This design was run with a modified .lib file in place of the original IHP SG13G2 PDK's. Gate delays, capacitances and power were changed (see the excerpt below), so these are not the results of the original IHP SG13G2. The PDK's .lef, .gds and wire RC files are unchanged.

**src/rtl/fft8_pkg.sv**
```systemverilog
// Shared constants, state encoding and index helpers for the 8-point FFT sequencer.
package fft8_pkg;

  localparam int PTS      = 8;
  localparam int LOG2_PTS = 3;

  typedef enum logic [1:0] {
    IDLE   = 2'd0,
    LOAD   = 2'd1,
    CALC   = 2'd2,
    UNLOAD = 2'd3
  } state_t;

  function automatic logic [LOG2_PTS-1:0] bitrev3(input logic [LOG2_PTS-1:0] v);
    return {v[0], v[1], v[2]};
  endfunction

endpackage

```
**src/rtl/fft8_seq_ctrl_if.sv**
```systemverilog
// Sample-in / result-out handshake bundle for the FFT sequencer.
interface fft8_seq_ctrl_if #(
  parameter int LOG2_PTS = 3
);
  logic                in_valid;
  logic                in_ready;
  logic                out_valid;
  logic                out_ready;
  logic [LOG2_PTS-1:0] rd_sel;

  modport master (
    output in_valid, out_ready,
    input  in_ready, out_valid, rd_sel
  );

  modport slave (
    input  in_valid, out_ready,
    output in_ready, out_valid, rd_sel
  );
endinterface

```
**src/rtl/fft8_cnt3.sv**
```systemverilog
// 3-bit up counter with synchronous clear (priority over enable) and terminal-count wrap flag.
module fft8_cnt3 (
  input  logic       clk,
  input  logic       clr,
  input  logic       en,
  output logic [2:0] count,
  output logic       wrap
);

  always_ff @(posedge clk) begin
    if (clr)
      count <= '0;
    else if (en)
      count <= count + 3'd1;
  end

  assign wrap = en && (count == 3'd7);

endmodule

```
**src/rtl/fft8_seq_ctrl.sv**
```systemverilog
// Load / butterfly / unload sequencer for the 8-point FFT datapath.
// FFT8_SEQ_BITREV_LOAD_EN selects bit-reversed load order; otherwise reversal is applied on read.
module fft8_seq_ctrl #(
  parameter int PTS      = 8,
  parameter int LOG2_PTS = 3,
  parameter int STAGE_W  = 2
) (
  input  logic                clk,
  input  logic                rst,
  fft8_seq_ctrl_if.slave      bus,
  output logic [PTS-1:0]      ld_en,
  output logic [LOG2_PTS-1:0] ld_sel,
  output logic                stage_en,
  output logic [STAGE_W-1:0]  stage_sel,
  output logic                busy,
  output logic                done
);
  import fft8_pkg::*;

  state_t      state, state_n;
  logic [2:0]  cnt, stage;
  logic        cnt_wrap, stage_wrap;
  logic        in_xfer, out_xfer, stage_last;
  logic [LOG2_PTS-1:0] load_idx, read_idx;

  assign in_xfer    = bus.in_valid && ((state == IDLE) || (state == LOAD));
  assign out_xfer   = bus.out_ready && (state == UNLOAD);
  // stage_wrap can never fire while the stage count stops at 2; kept as a defensive exit
  assign stage_last = (state == CALC) && ((stage == 3'd2) || stage_wrap);

`ifdef FFT8_SEQ_BITREV_LOAD_EN
  assign load_idx = bitrev3(cnt);
  assign read_idx = cnt;
`else
  assign load_idx = cnt;
  assign read_idx = bitrev3(cnt);
`endif

  fft8_cnt3 u_sample_cnt (
    .clk   (clk),
    .clr   (rst),
    .en    (in_xfer || out_xfer),
    .count (cnt),
    .wrap  (cnt_wrap)
  );

  fft8_cnt3 u_stage_cnt (
    .clk   (clk),
    .clr   (rst || stage_last),
    .en    (state == CALC),
    .count (stage),
    .wrap  (stage_wrap)
  );

  always_ff @(posedge clk) begin
    if (rst)
      state <= IDLE;
    else
      state <= state_n;
  end

  always_comb begin
    state_n = state;
    unique case (state)
      IDLE:   if (in_xfer)    state_n = LOAD;
      LOAD:   if (cnt_wrap)   state_n = CALC;
      CALC:   if (stage_last) state_n = UNLOAD;
      UNLOAD: if (cnt_wrap)   state_n = IDLE;
      default:                state_n = IDLE;
    endcase
  end

  // Strobes are gated by rst so nothing is written or reported in the reset cycle
  always_comb begin
    bus.in_ready  = 1'b0;
    bus.out_valid = 1'b0;
    bus.rd_sel    = '0;
    ld_en         = '0;
    ld_sel        = '0;
    stage_en      = 1'b0;
    stage_sel     = '0;
    busy          = (state != IDLE);
    done          = 1'b0;
    unique case (state)
      IDLE, LOAD: begin
        bus.in_ready = 1'b1;
        if (in_xfer) begin
          ld_sel = load_idx;
          if (!rst)
            ld_en = PTS'(1) << load_idx;
        end
      end
      CALC: begin
        stage_en  = !rst;
        stage_sel = stage[STAGE_W-1:0];
      end
      UNLOAD: begin
        bus.out_valid = 1'b1;
        bus.rd_sel    = read_idx;
        done          = cnt_wrap && !rst;
      end
      default: ;
    endcase
  end

endmodule

```
**src/flat_wrapper.sv**
```systemverilog
// flat-port wrapper written by rule: the top's interface ports become plain ports
module fft8_seq_ctrl_flat import fft8_pkg::*;
#(
  parameter int PTS      = 8,
  parameter int LOG2_PTS = 3,
  parameter int STAGE_W  = 2
)
  (clk, rst, ld_en, ld_sel, stage_en, stage_sel, busy, done, bus_in_valid, bus_out_ready, bus_in_ready, bus_out_valid, bus_rd_sel);
  fft8_seq_ctrl_if #(.LOG2_PTS(LOG2_PTS)) bus_i ();
  input  logic clk;
  input  logic rst;
  output logic [PTS-1:0] ld_en;
  output logic [LOG2_PTS-1:0] ld_sel;
  output logic stage_en;
  output logic [STAGE_W-1:0] stage_sel;
  output logic busy;
  output logic done;
  input wire logic [$bits(bus_i.in_valid)-1:0] bus_in_valid;
  input wire logic [$bits(bus_i.out_ready)-1:0] bus_out_ready;
  output wire logic [$bits(bus_i.in_ready)-1:0] bus_in_ready;
  output wire logic [$bits(bus_i.out_valid)-1:0] bus_out_valid;
  output wire logic [$bits(bus_i.rd_sel)-1:0] bus_rd_sel;
  assign bus_i.in_valid = bus_in_valid;
  assign bus_i.out_ready = bus_out_ready;
  assign bus_in_ready = bus_i.in_ready;
  assign bus_out_valid = bus_i.out_valid;
  assign bus_rd_sel = bus_i.rd_sel;
  fft8_seq_ctrl #(.PTS(PTS), .LOG2_PTS(LOG2_PTS), .STAGE_W(STAGE_W)) u_core (.clk(clk), .rst(rst), .bus(bus_i), .ld_en(ld_en), .ld_sel(ld_sel), .stage_en(stage_en), .stage_sel(stage_sel), .busy(busy), .done(done));
endmodule
```
**config.mk**
```make
export PLATFORM = ihp-sg13g2
export DESIGN_NAME = fft8_seq_ctrl_flat
export DESIGN_NICKNAME = d
export VERILOG_FILES = /design/src/rtl/fft8_pkg.sv /design/src/rtl/fft8_seq_ctrl_if.sv /design/src/rtl/fft8_cnt3.sv /design/src/rtl/fft8_seq_ctrl.sv /design/src/flat_wrapper.sv
export SDC_FILE = /design/constraint.sdc
export NUM_CORES = 1
export LEC_CHECK = 0
export ABC_AREA = 1
export BUFFER_PORTS_ARGS = -buffer_cell sg13g2_buf_2
export CORE_AREA = 18 18 81 84
export DETAILED_ROUTE_END_ITERATION = 8
export DIE_AREA = 0 0 99 102
export LIB_FILES = /design/modified/sg13g2_stdcell_typ_1p20V_25C.lib
export PLACE_DENSITY = 0.47
export SKIP_CTS_REPAIR_TIMING = 1
export SLEW_MARGIN = 30
export SYNTH_ARGS = -nofsm -noshare
export SYNTH_HDL_FRONTEND = slang
export SYNTH_SLANG_ARGS = --single-unit
```
**constraint.sdc**
```tcl
create_clock -name clk -period 0.8 [get_ports clk]
set_input_delay 0 -clock clk [delete_from_list [all_inputs] [get_ports clk]]
set_output_delay 0 -clock clk [all_outputs]
set_load 0.01 [all_outputs]
```
**ihp-sg13g2_excerpts/config.mk**
```make
# From ihp-sg13g2/config.mk (excerpt)
# The design's config.mk overrides what is set with ?=.
export DONT_USE_CELLS += \
sg13g2_lgcp_1 \
sg13g2_sighold \
sg13g2_slgcp_1 \
sg13g2_dfrbp_2
export IO_PLACER_V ?= Metal2
export IO_PLACER_H ?= Metal3
export MIN_ROUTING_LAYER    ?= Metal2
export MAX_ROUTING_LAYER    ?= Metal5
```
**ihp-sg13g2_excerpts/tech.lef**
```lef
# From ihp-sg13g2/lef/sg13g2_tech.lef (excerpt)
LAYER Metal2
  TYPE ROUTING ;
  DIRECTION VERTICAL ;
  PITCH 0.48 ;
  WIDTH 0.20 ;
END Metal2
LAYER Metal3
  TYPE ROUTING ;
  DIRECTION HORIZONTAL ;
  PITCH 0.42 ;
  WIDTH 0.20 ;
END Metal3
LAYER Metal4
  TYPE ROUTING ;
  DIRECTION VERTICAL ;
  PITCH 0.48 ;
  WIDTH 0.20 ;
END Metal4
LAYER Metal5
  TYPE ROUTING ;
  DIRECTION HORIZONTAL ;
  PITCH 0.42 ;
  WIDTH 0.20 ;
END Metal5
# From ihp-sg13g2/lef/sg13g2_stdcell.lef (excerpt)
SITE CoreSite
  CLASS CORE ;
  SIZE 0.48 BY 3.78 ;
END CoreSite
```
**ihp-sg13g2_excerpts/setRC.tcl**
```tcl
# From ihp-sg13g2/setRC.tcl (excerpt)
# kohm/um and pF/um, for estimates until the routed wires are extracted.
set_layer_rc -layer Metal2 -resistance 2.53519E-03 -capacitance 1.69121E-04
set_layer_rc -layer Metal3 -resistance 1.54329E-03 -capacitance 1.82832E-04
set_layer_rc -layer Metal4 -resistance 6.31424E-04 -capacitance 1.66454E-04
set_layer_rc -layer Metal5 -resistance 6.84051E-04 -capacitance 8.57431E-05
set_wire_rc -signal -resistance 2.07259E-03 -capacitance 1.73072E-04
set_wire_rc -clock -resistance 2.48603E-03 -capacitance 1.44812E-04
```
**ihp-sg13g2_excerpts/modified/cells.lib**
```liberty
/* modified .lib (not the original values) */
/* An excerpt, not the whole library; the values are the modified ones that the flow read. Cells:
   for some kinds of gate, the type with the most total area after synthesis. Some cells of the
   worst setup path after layout are included. Delay tables are given for some arcs of that path,
   cut to the rows and columns near its slews and loads. Further tables are examples, with their
   first few index points only. Everything else is left out. */
/* /design/modified/sg13g2_stdcell_typ_1p20V_25C.lib (modified) */
library (sg13g2_stdcell_typ_1p20V_25C) {
  delay_model : table_lookup;
  capacitive_load_unit (1,pf);
  leakage_power_unit : "1pW";
  time_unit : "1ns";
  voltage_unit : "1V";
  nom_voltage : 1.2;
  power_lut_template (POWER_7x7ds1) {
    variable_1 : input_transition_time;
    variable_2 : total_output_net_capacitance;
  }
  lu_table_template (TIMING_DELAY_7x7ds1) {
    variable_1 : input_net_transition;
    variable_2 : total_output_net_capacitance;
  }
  power_lut_template (passive_POWER_7x1ds1) {
    variable_1 : input_transition_time;
  }
  cell (sg13g2_a21oi_1) {
    area : 9.072;
    cell_leakage_power : 93.8711;
    pin (Y) {
      direction : "output";
      function : "!((A1*A2)+B1)";
      max_capacitance : 0.3;
      timing () {
        related_pin : "A1";
        timing_sense : negative_unate;
        timing_type : combinational;
        cell_rise (TIMING_DELAY_7x7ds1) {
          index_1 ("0.0186, 0.0966");
          index_2 ("0.001, 0.0234, 0.039");
          values ( \
            "0.0286152, 0.109009, 0.163929", \
            "0.0443152, 0.128809, 0.183988" \
          );
        }
      }
      internal_power () {
        related_pin : "B1";
        rise_power (POWER_7x7ds1) {
          index_1 ("0.0186, 0.0966, 0.174");
          index_2 ("0.001, 0.0234");
          values ( \
            "0.00308669, 0.00370255", \
            "0.00300488, 0.00336001", \
            "0.00321684, 0.00325465" \
          );
        }
      }
    }
    pin (A1) {
      direction : "input";
      capacitance : 0.00244128;
      rise_capacitance : 0.0024186;
      fall_capacitance : 0.00246396;
    }
    pin (A2) {
      direction : "input";
      capacitance : 0.00247009;
      rise_capacitance : 0.00250761;
      fall_capacitance : 0.00243256;
    }
    pin (B1) {
      direction : "input";
      capacitance : 0.00233141;
      rise_capacitance : 0.00238853;
      fall_capacitance : 0.00227431;
    }
  }
  cell (sg13g2_buf_2) {
    area : 9.072;
    cell_leakage_power : 199.7;
    pin (X) {
      direction : "output";
      function : "A";
      max_capacitance : 0.6;
      timing () {
        related_pin : "A";
        timing_sense : positive_unate;
        timing_type : combinational;
        cell_rise (TIMING_DELAY_7x7ds1) {
          index_1 ("0.0186, 0.0966, 0.174");
          index_2 ("0.001, 0.0468, 0.078");
          values ( \
            "0.0510222, 0.114844, 0.15467", \
            "0.0850926, 0.149898, 0.18968", \
            "0.107137, 0.17329, 0.213134" \
          );
        }
      }
    }
    pin (A) {
      direction : "input";
      capacitance : 0.00230495;
      rise_capacitance : 0.00234344;
      fall_capacitance : 0.00226646;
    }
  }
  cell (sg13g2_dfrbpq_1) {
    area : 48.9888;
    cell_leakage_power : 469.675;
    pin (Q) {
      direction : "output";
      function : "IQ";
      max_capacitance : 0.3;
      timing () {
        related_pin : "CLK";
        timing_sense : non_unate;
        timing_type : rising_edge;
        cell_fall (TIMING_DELAY_7x7ds1) {
          index_1 ("0.0186, 0.0966");
          index_2 ("0.001, 0.0234, 0.039, 0.0648");
          values ( \
            "0.0848568, 0.115015, 0.134052, 0.165472", \
            "0.105542, 0.135769, 0.154882, 0.186286" \
          );
        }
      }
    }
    pin (CLK) {
      direction : "input";
      capacitance : 0.00202187;
      rise_capacitance : 0.00216763;
      fall_capacitance : 0.00185181;
      internal_power () {
        rise_power (passive_POWER_7x1ds1) {
          index_1 ("0.0186, 0.0966");
          values ( \
            "0.0201052, 0.0194021" \
          );
        }
      }
    }
    pin (D) {
      direction : "input";
      capacitance : 0.00103632;
      rise_capacitance : 0.00102896;
      fall_capacitance : 0.0010437;
    }
    pin (RESET_B) {
      direction : "input";
      capacitance : 0.00371326;
      rise_capacitance : 0.00372051;
      fall_capacitance : 0.00370722;
    }
    ff (IQ,IQN) {
      clear : "RESET_B'";
      clocked_on : "CLK";
      next_state : "D";
    }
  }
  cell (sg13g2_inv_1) {
    area : 5.4432;
    cell_leakage_power : 60.4831;
    pin (Y) {
      direction : "output";
      function : "!(A)";
      max_capacitance : 0.3;
    }
    pin (A) {
      direction : "input";
      capacitance : 0.00197854;
      rise_capacitance : 0.00201425;
      fall_capacitance : 0.00194284;
    }
  }
  cell (sg13g2_inv_4) {
    area : 10.8864;
    pin (Y) {
      direction : "output";
      function : "!(A)";
      max_capacitance : 1.2;
      timing () {
        related_pin : "A";
        timing_sense : negative_unate;
        timing_type : combinational;
        cell_rise (TIMING_DELAY_7x7ds1) {
          index_1 ("0.0186, 0.0966, 0.174");
          index_2 ("0.001, 0.0936");
          values ( \
            "0.0121983, 0.061619", \
            "0.0226782, 0.0925815", \
            "0.0277188, 0.117048" \
          );
        }
      }
    }
    pin (A) {
      direction : "input";
      capacitance : 0.00774256;
      rise_capacitance : 0.00788139;
      fall_capacitance : 0.00760366;
    }
  }
  cell (sg13g2_inv_8) {
    area : 18.144;
    pin (Y) {
      direction : "output";
      function : "!(A)";
      max_capacitance : 2.4;
      timing () {
        related_pin : "A";
        timing_sense : negative_unate;
        timing_type : combinational;
        cell_rise (TIMING_DELAY_7x7ds1) {
          index_1 ("0.0186, 0.0966");
          index_2 ("0.001, 0.1872");
          values ( \
            "0.0119221, 0.0617784", \
            "0.0219362, 0.0927209" \
          );
        }
      }
    }
    pin (A) {
      direction : "input";
      capacitance : 0.015491;
      rise_capacitance : 0.0157679;
      fall_capacitance : 0.015214;
    }
  }
  cell (sg13g2_nand2_2) {
    area : 10.8864;
    cell_leakage_power : 130.082;
    pin (Y) {
      direction : "output";
      function : "!(A*B)";
      max_capacitance : 0.6;
      timing () {
        related_pin : "A";
        timing_sense : negative_unate;
        timing_type : combinational;
        cell_fall (TIMING_DELAY_7x7ds1) {
          index_1 ("0.0186, 0.0966");
          index_2 ("0.001, 0.0468");
          values ( \
            "0.0249831, 0.115638", \
            "0.0437978, 0.152897" \
          );
        }
      }
    }
    pin (A) {
      direction : "input";
      capacitance : 0.00374639;
      rise_capacitance : 0.00380843;
      fall_capacitance : 0.00368435;
    }
    pin (B) {
      direction : "input";
      capacitance : 0.0038278;
      rise_capacitance : 0.00398805;
      fall_capacitance : 0.00366755;
    }
  }
  cell (sg13g2_nor2_1) {
    area : 7.2576;
    cell_leakage_power : 135.165;
    pin (Y) {
      direction : "output";
      function : "!(A+B)";
      max_capacitance : 0.3;
      internal_power () {
        related_pin : "B";
        rise_power (POWER_7x7ds1) {
          index_1 ("0.0186, 0.0966, 0.174");
          index_2 ("0.001, 0.0234, 0.039");
          values ( \
            "0.00272673, 0.00323673, 0.0032398", \
            "0.0026249, 0.00292754, 0.0029709", \
            "0.002813, 0.00290054, 0.00292378" \
          );
        }
      }
    }
    pin (A) {
      direction : "input";
      capacitance : 0.00246295;
      rise_capacitance : 0.00243987;
      fall_capacitance : 0.00248604;
    }
    pin (B) {
      direction : "input";
      capacitance : 0.00236444;
      rise_capacitance : 0.00242414;
      fall_capacitance : 0.00230473;
    }
  }
  cell (sg13g2_nor4_2) {
    area : 21.7728;
    pin (Y) {
      direction : "output";
      function : "!(A+B+C+D)";
      max_capacitance : 0.6;
      timing () {
        related_pin : "D";
        timing_sense : negative_unate;
        timing_type : combinational;
        cell_rise (TIMING_DELAY_7x7ds1) {
          index_1 ("0.0186, 0.0966, 0.174");
          index_2 ("0.001, 0.0468");
          values ( \
            "0.0460768, 0.251536", \
            "0.0640375, 0.270493", \
            "0.0772634, 0.290699" \
          );
        }
      }
    }
    pin (A) {
      direction : "input";
      capacitance : 0.00466469;
      rise_capacitance : 0.0046108;
      fall_capacitance : 0.00471857;
    }
    pin (B) {
      direction : "input";
      capacitance : 0.0046309;
      rise_capacitance : 0.00461685;
      fall_capacitance : 0.00464495;
    }
    pin (C) {
      direction : "input";
      capacitance : 0.00459437;
      rise_capacitance : 0.00461712;
      fall_capacitance : 0.00457162;
    }
    pin (D) {
      direction : "input";
      capacitance : 0.00448252;
      rise_capacitance : 0.00463213;
      fall_capacitance : 0.0043329;
    }
  }
  cell (sg13g2_tiehi) {
    area : 7.2576;
    cell_leakage_power : 62.1307;
    pin (L_HI) {
      direction : "output";
      function : "1";
    }
  }
  cell (sg13g2_xnor2_1) {
    area : 14.5152;
    cell_leakage_power : 309.68;
    pin (Y) {
      direction : "output";
      function : "!(A^B)";
      max_capacitance : 0.3;
      timing () {
        related_pin : "A";
        timing_sense : non_unate;
        timing_type : combinational;
        cell_rise (TIMING_DELAY_7x7ds1) {
          index_1 ("0.0186, 0.0966, 0.174");
          index_2 ("0.001, 0.0234, 0.039");
          values ( \
            "0.0380773, 0.13049, 0.193443", \
            "0.0573565, 0.153008, 0.216215", \
            "0.069333, 0.172457, 0.23621" \
          );
        }
      }
    }
    pin (A) {
      direction : "input";
      capacitance : 0.00505961;
      rise_capacitance : 0.00508948;
      fall_capacitance : 0.00502974;
    }
    pin (B) {
      direction : "input";
      capacitance : 0.00457948;
      rise_capacitance : 0.00459865;
      fall_capacitance : 0.00456031;
    }
  }
}
```
# results with the modified .lib
Word level (Yosys, flattened, before mapping)
Index checks and enable logic that the tools add are counted.

operators by class
  bitwise gates (word level) = 0
  divide/modulo/power cells = 0
  $mul = 0
  multiplexer cells = 16
  equality and inequality tests = 10
  add/sub/neg operators = 2
  order comparisons = 0
  shift operators = 1
  reductions and logical operators = 15

operators by type and width
  cell                 number
  $mux 8               3
  $mux 2               5
  $mux 3               3
  $ne 2x1->1 const B   4
  $pmux 2 s4           1
  $shl 1x3->8 const A  1
  $add 3x1->3 const B  2
  $eq 3x3->1 const B   2
  $logic_and 1x1->1    6
  $eq 2x2->1 const B   2
  $logic_or 1x1->1     4
  $mux 1               4
  $reduce_and 4->1     1
  $eq 3x2->1 const B   1
  $eq 2x1->1 const B   1
  $logic_not 2->1      1
  $reduce_bool 2->1    1
  $reduce_or 2->1      1
  $logic_not 1->1      1

word-level totals
  latch bits = 0
  memory bits (read-only) = 0
  bits in registers = 8
  memories = 0
  output and inout bits = 21
  bits in writable memories = 0
  input port bits = 4

Logic depth before layout (Yosys ltp)
  depth after elaboration = 7
  depth in mapped cells = 7
  mapped depth without buffers = 7

By module
Synthesis repeated with hierarchy kept, for this count alone.

second synthesis, totals
  cells, all modules = 86
  area total of the unflattened synthesis = 1041.5 um2

modules (own cells, without submodules)
  module         cells each  seq. area each (um2)  times used  area an instance (um2)
  fft8_cnt3      16          147.0                 2           272.2
  fft8_seq_ctrl  54          98.0                  1           497.1

Worst setup path after synthesis
OpenSTA, ideal clock, no wires.

  path kind = register -> register
  from = register u_core.state[1]
  to = register u_core.u_sample_cnt.count[0]
  path buffers = 0
  data arrival time = 0.359 ns
  library setup time = 0.065 ns
  path slack = 0.377 ns
  stages on the path, launching flop included = 7
  cell sequence = dfrbpq_1 inv_8 nand2_2 inv_4 a21oi_2 nor2b_1 nor3_2

between the ends
  cells in the longest elaborated chain, start to end = 4
  elaborated cells on any way between the ends = 7
  classes of those cells = eq/ne (2); reduce/logical (5)

ends and longest elaborated chain
  element                                               line                 text
  start: declaration                                    fft8_seq_ctrl.sv:20  state_t state, state_n;
  start signal: assignment                              fft8_seq_ctrl.sv:59  state <= state_n;
  $eq 2x1->1 / $logic_not 2->1 (equally long branches)  fft8_seq_ctrl.sv:26  assign in_xfer = bus.in_valid && ((state == IDLE) || (state == LOAD));
  $logic_or 1x1->1                                      fft8_seq_ctrl.sv:26
  $logic_and 1x1->1                                     fft8_seq_ctrl.sv:26
  $logic_or 1x1->1 *                                    fft8_seq_ctrl.sv:42  .en (in_xfer || out_xfer),
  end signal: assignment                                fft8_cnt3.sv:14      count <= count + 3'd1;
  end: declaration                                      fft8_cnt3.sv:6       output logic [2:0] count,

Every way passes the cells marked *; elsewhere a longest branch is shown, timed or not.
A chain may end at the register's enable or synchronous reset.

Worst setup path in the final report
  from = register u_core.state[1]
  to = output ld_en[3]

between the ends
  cells in the longest elaborated chain, start to end = 5
  elaborated cells on any way between the ends = 7
  classes of those cells = eq/ne (1); mux (2); reduce/logical (4)

ends and longest elaborated chain
  element                                               line                                      text
  $eq 2x1->1 / $logic_not 2->1 (equally long branches)  fft8_seq_ctrl.sv:26, fft8_seq_ctrl.sv:84
  $logic_or 1x1->1                                      fft8_seq_ctrl.sv:26
  $logic_and 1x1->1                                     fft8_seq_ctrl.sv:26
  $mux 8                                                fft8_seq_ctrl.sv:87                       if (in_xfer) begin
  $mux 8 *                                              fft8_seq_ctrl.sv:84                       unique case (state)
  end: declaration                                      flat_wrapper.sv:12                        output logic [PTS-1:0] ld_en;

Marked as above.

The excerpt's cells in the synthesized netlist
cells by type
  cell type                      number  area (um2)
  dfrbpq_1                       8       391.9
  nor2_1                         12      87.1
  a21oi_1                        8       72.6
  nor4_2                         3       65.3
  inv_1                          9       49.0
  nand2_2                        4       43.5
  xnor2_1                        2       29.0
  inv_4                          2       21.8
  inv_8                          1       18.1
  buf_2                          1       9.1
  tiehi                          1       7.3
  types not in the excerpt (10)  26      263.1
  all cells                      77      1057.8

Cell delays on the worst setup path of the routed design
Loads are pin plus wire capacitance. Wire resistance can move a delay away from a plain table lookup.

start of the path
  path kind = register -> output
  clock arrival at the launching flip-flop = 0.1290 ns

arc by arc
  cell type  timing arc  transitions  wire delay to the input (ns)  slew at the input (ns)  load (pF)  cell delay (ns)
  dfrbpq_1   CLK->Q      rise->fall   0.0000                        0.0369                  0.0277     0.1249
  inv_8      A->Y        fall->rise   0.0003                        0.0498                  0.0154     0.0204
  nand2_2    A->Y        rise->fall   0.0001                        0.0152                  0.0334     0.0875
  inv_4      A->Y        fall->rise   0.0004                        0.0959                  0.0146     0.0328
  nand2_2    A->Y        rise->fall   0.0001                        0.0255                  0.0211     0.0669
  nor4_2     D->Y        fall->rise   0.0003                        0.0661                  0.0048     0.0740
  buf_2      A->X        rise->rise   0.0000                        0.0778                  0.0143     0.0955

end of the path
  data arrival time = 0.6322 ns
  required time = 0.8000 ns
  path slack = 0.1678 ns

# results with the modified .lib
==> results.toml <==
[power_and_ir_drop]
p_per_area_nw_per_um2 = 918
worst_ir_drop_vdd_uv = 4590
power_leakage_nw = 182

[cells_and_area]
area_taken_by_flip_flops_and_latches_sq_um = 392
design.final.nets = 118
multi_input_comb_area_sq_um = 546
synthToLayoutAreaGrowth_pct = 28.5
drive_above_1_share = 0.438
n_diodes = 0
nFillCells = 281
finalNonFillerCells = 112

[floorplan]
start_util = 0.264
std_cell_rows = 17
taps = 0
design.die.area_sq_um = 10100
core_sq_um = 4010
io-pin-count = 25
die_height_um = 102
die_x_um = 99

[synth]
synth_cell_type_count = 21
synth_seq_cells = 8
synth_area_leader_cell = "sg13g2_dfrbpq_1"
ys_warn_count = 1
sequential_element_share_of_the_synthesized_area = 0.370
synth_top_cell_area_share = 0.370
mappedNetlistArea_sq_um = 1060
synthesis.area_per_instance_sq_um = 13.7
post_synth_inst_count = 77
synthTopCellsByArea = "sg13g2_dfrbpq_1 (37%), sg13g2_nor2_1 (8.2%), sg13g2_a21oi_1 (6.9%)"

[worst_setup_path]
timing.critical_path.cells = "inv_8 -> nand2_2 -> inv_4 -> nand2_2 -> nor4_2 -> buf_2"
critical-path-max-stage-delay_ns = 0.12
timing.critical_path.max_delay_family = "simple AND/OR/NAND/NOR gates"
setup.worst_path.start_class = "flop"
critPathMostFrequentCell = "sg13g2_nand2_2"
crit_type = "reg2out"
cp.arrival_ns = 0.63
critPathMaxFanout = 6
critical-path-slowest-cell = "sg13g2_dfrbpq_1"
cp.required_ns = 0.80
worst_path_bufs_invs = 3
cp-end-kind = "output pin"

[global_routing]
vias_in_the_first_global_route = 611
grt_pass1_wl_mm = 3.58
globalRouteTotalUtil = 0.0324
maximum_number_of_pins_on_one_net_before_global_route_repair = 9
globalRouteOverflowTotal = 0
initial_antenna_violation_count = 0

[drt]
detailed_routing_iterations_pass_1 = 4
remaining_drc_errors = 0
drt_first_iter_violations = 33
drt-vias-per-instance = 5.02
routed_wl_mm = 2.15
routed_wire_length_per_instance_um = 19.2
dr_total_vias = 562
ant_nets = 0

[place]
portBuffers = 24
place.detailed.instances = 109
worst_case_setup_slack_after_placement_ns = 0.302
gpl.final_weighted_congestion = 0.467
dp.final_hpwl_mm = 1.81

[worst_hold_path]
hold_class = "in2reg"

[sta]
min_period_ns = 0.632
worst_slew_margin_rel = 0.944
setup-tns-final_ns = 0
timing.final.hold_violations = 0
max_fanout_violation_count = 0
fin_ws_ns = 0.168
min_period_over_period = 0.790
clock_skew_ns = 0.00114
setup_viol_count_final = 0
timing.hold.ws_ns = 0.0613
unrepaired_setup_endpoints_after_global_routing = "false"
clock.fmax_mhz = 1580
drv_slew = 0
tightestPinTransition_ns = 0.139

[clock_tree]
cts_root_buf = "sg13g2_buf_2"
tritoncts = "done"
worst_skew_late_latency_ns = 0.13
cts_num_sinks = 8
inserted_clock_buffers = 3
cts_buffer_depth = 2
clock_transition_at_path_regs_ns = 0.04
htree_levels = 1

[outcome]
outcome = "complete, no violations"

[job]
max-cap-violations = 0
==> cell type report <==
type	instances	share of cell area
Timing Repair Buffer	26	0.171
Tie cell	8	0.0427
Sequential cell	8	0.288
Multi-Input combinational cell	53	0.402
Inverter	14	0.0761
Clock buffer	3	0.0200
==> synth_stat cells (all sizes together) <==
| master | instances |
|---|---|
| a21oi | 11 |
| nor2b | 2 |
| nor2 | 17 |
| nand2 | 8 |
| buf | 1 |
| inv | 14 |
| xnor2 | 2 |
| dfrbpq | 8 |
| nand3 | 2 |
| tiehi | 1 |
| nor3 | 7 |
| nor4 | 4 |
==> sequential cells by signal, summed over array words and instances, names as in the netlist <==
register / cells
u_core.state: 2
u_core.u_stage_cnt.count: 3
u_core.u_sample_cnt.count: 3
==> power by group <==
group / total (mW) / switching [mW] / internal [mW]
Sequential: 1.01 / 0.00905 / 1.01
Combinational: 0.0829 / 0.0457 / 0.0372
Clock: 0.150 / 0.0687 / 0.0811
Total: 1.25 / 0.124 / 1.12
==> logic make-up (layout without fill, tap and decap cells) <==
kind of cell	count (synthesis)	count (layout)	share of synthesized area
simple gates	40	40	0.379
other cells	1	8	0.00686
flops	8	8	0.370
buf+inv	15	43	0.106
compound gates	11	11	0.110
xor+xnor	2	2	0.0274
==> metal layers <==
layer / vias to the layer above / part of all wire / wire (um) / GRT usage
Metal5: - / 0 / 0 / 0
Metal4: 0 / 0.0023 / 5 / 0
Metal3: 2 / 0.51 / 1100 / 0.0498
Metal2: 246 / 0.49 / 1050 / 0.0832
Metal1: 314 / - / - / -
==> metrics by stage <==
step | total power [mW] | utilization | instance area [sq um]
final | 1.25 | 0.339 | 1360
after global routing | 1.28 | 0.339 | 1360
after CTS | 1.25 | 0.339 | 1360
after detailed placement | 1.11 | 0.332 | 1330
after global placement | 1.11 | 0.332 | 1330
after floorplan | 1.08 | - | 1110
==> path summary, 6_finish.rpt <==
| kind | start | to | slack, ns | cells past startpoint |
|---|---|---|---|---|
| setup / recovery | u_core.state[1] | ld_en[3] | 0.17 | 6 |
| hold / removal | bus_out_ready | u_core.u_sample_cnt.count[1] | 0.06 | 4 |
| setup reg to reg | u_core.state[1] | u_core.u_sample_cnt.count[0] | 0.31 | 6 |
| hold reg to reg | u_core.u_stage_cnt.count[2] | u_core.u_stage_cnt.count[2] | 0.16 | 2 |
==> placed cells by master, fill, tap and decap left out <==
cell type	instances
sg13g2_nor4_2	3
sg13g2_nand2_2	4
sg13g2_a21oi_1	8
sg13g2_a21oi_2	3
sg13g2_dfrbpq_1	8
sg13g2_inv_8	1
sg13g2_nor2_1	12
sg13g2_nor3_1	6
sg13g2_xnor2_1	2
sg13g2_buf_2	27
sg13g2_nor4_1	1
sg13g2_inv_4	2
sg13g2_nor3_2	1
sg13g2_tiehi	8
sg13g2_nor2b_1	1
sg13g2_nand2_1	4
sg13g2_buf_1	2
sg13g2_nor2b_2	1
sg13g2_nand3_1	2
sg13g2_inv_2	2
sg13g2_inv_1	9
sg13g2_nor2_2	5
==> worst min-delay path: stages <==
cell	delay, ns
sg13g2_buf_2	0.05
sg13g2_a21oi_2	0.05
sg13g2_a21oi_1	0.05
sg13g2_nor2_1	0.02
(Power assumes the default switching activity.)
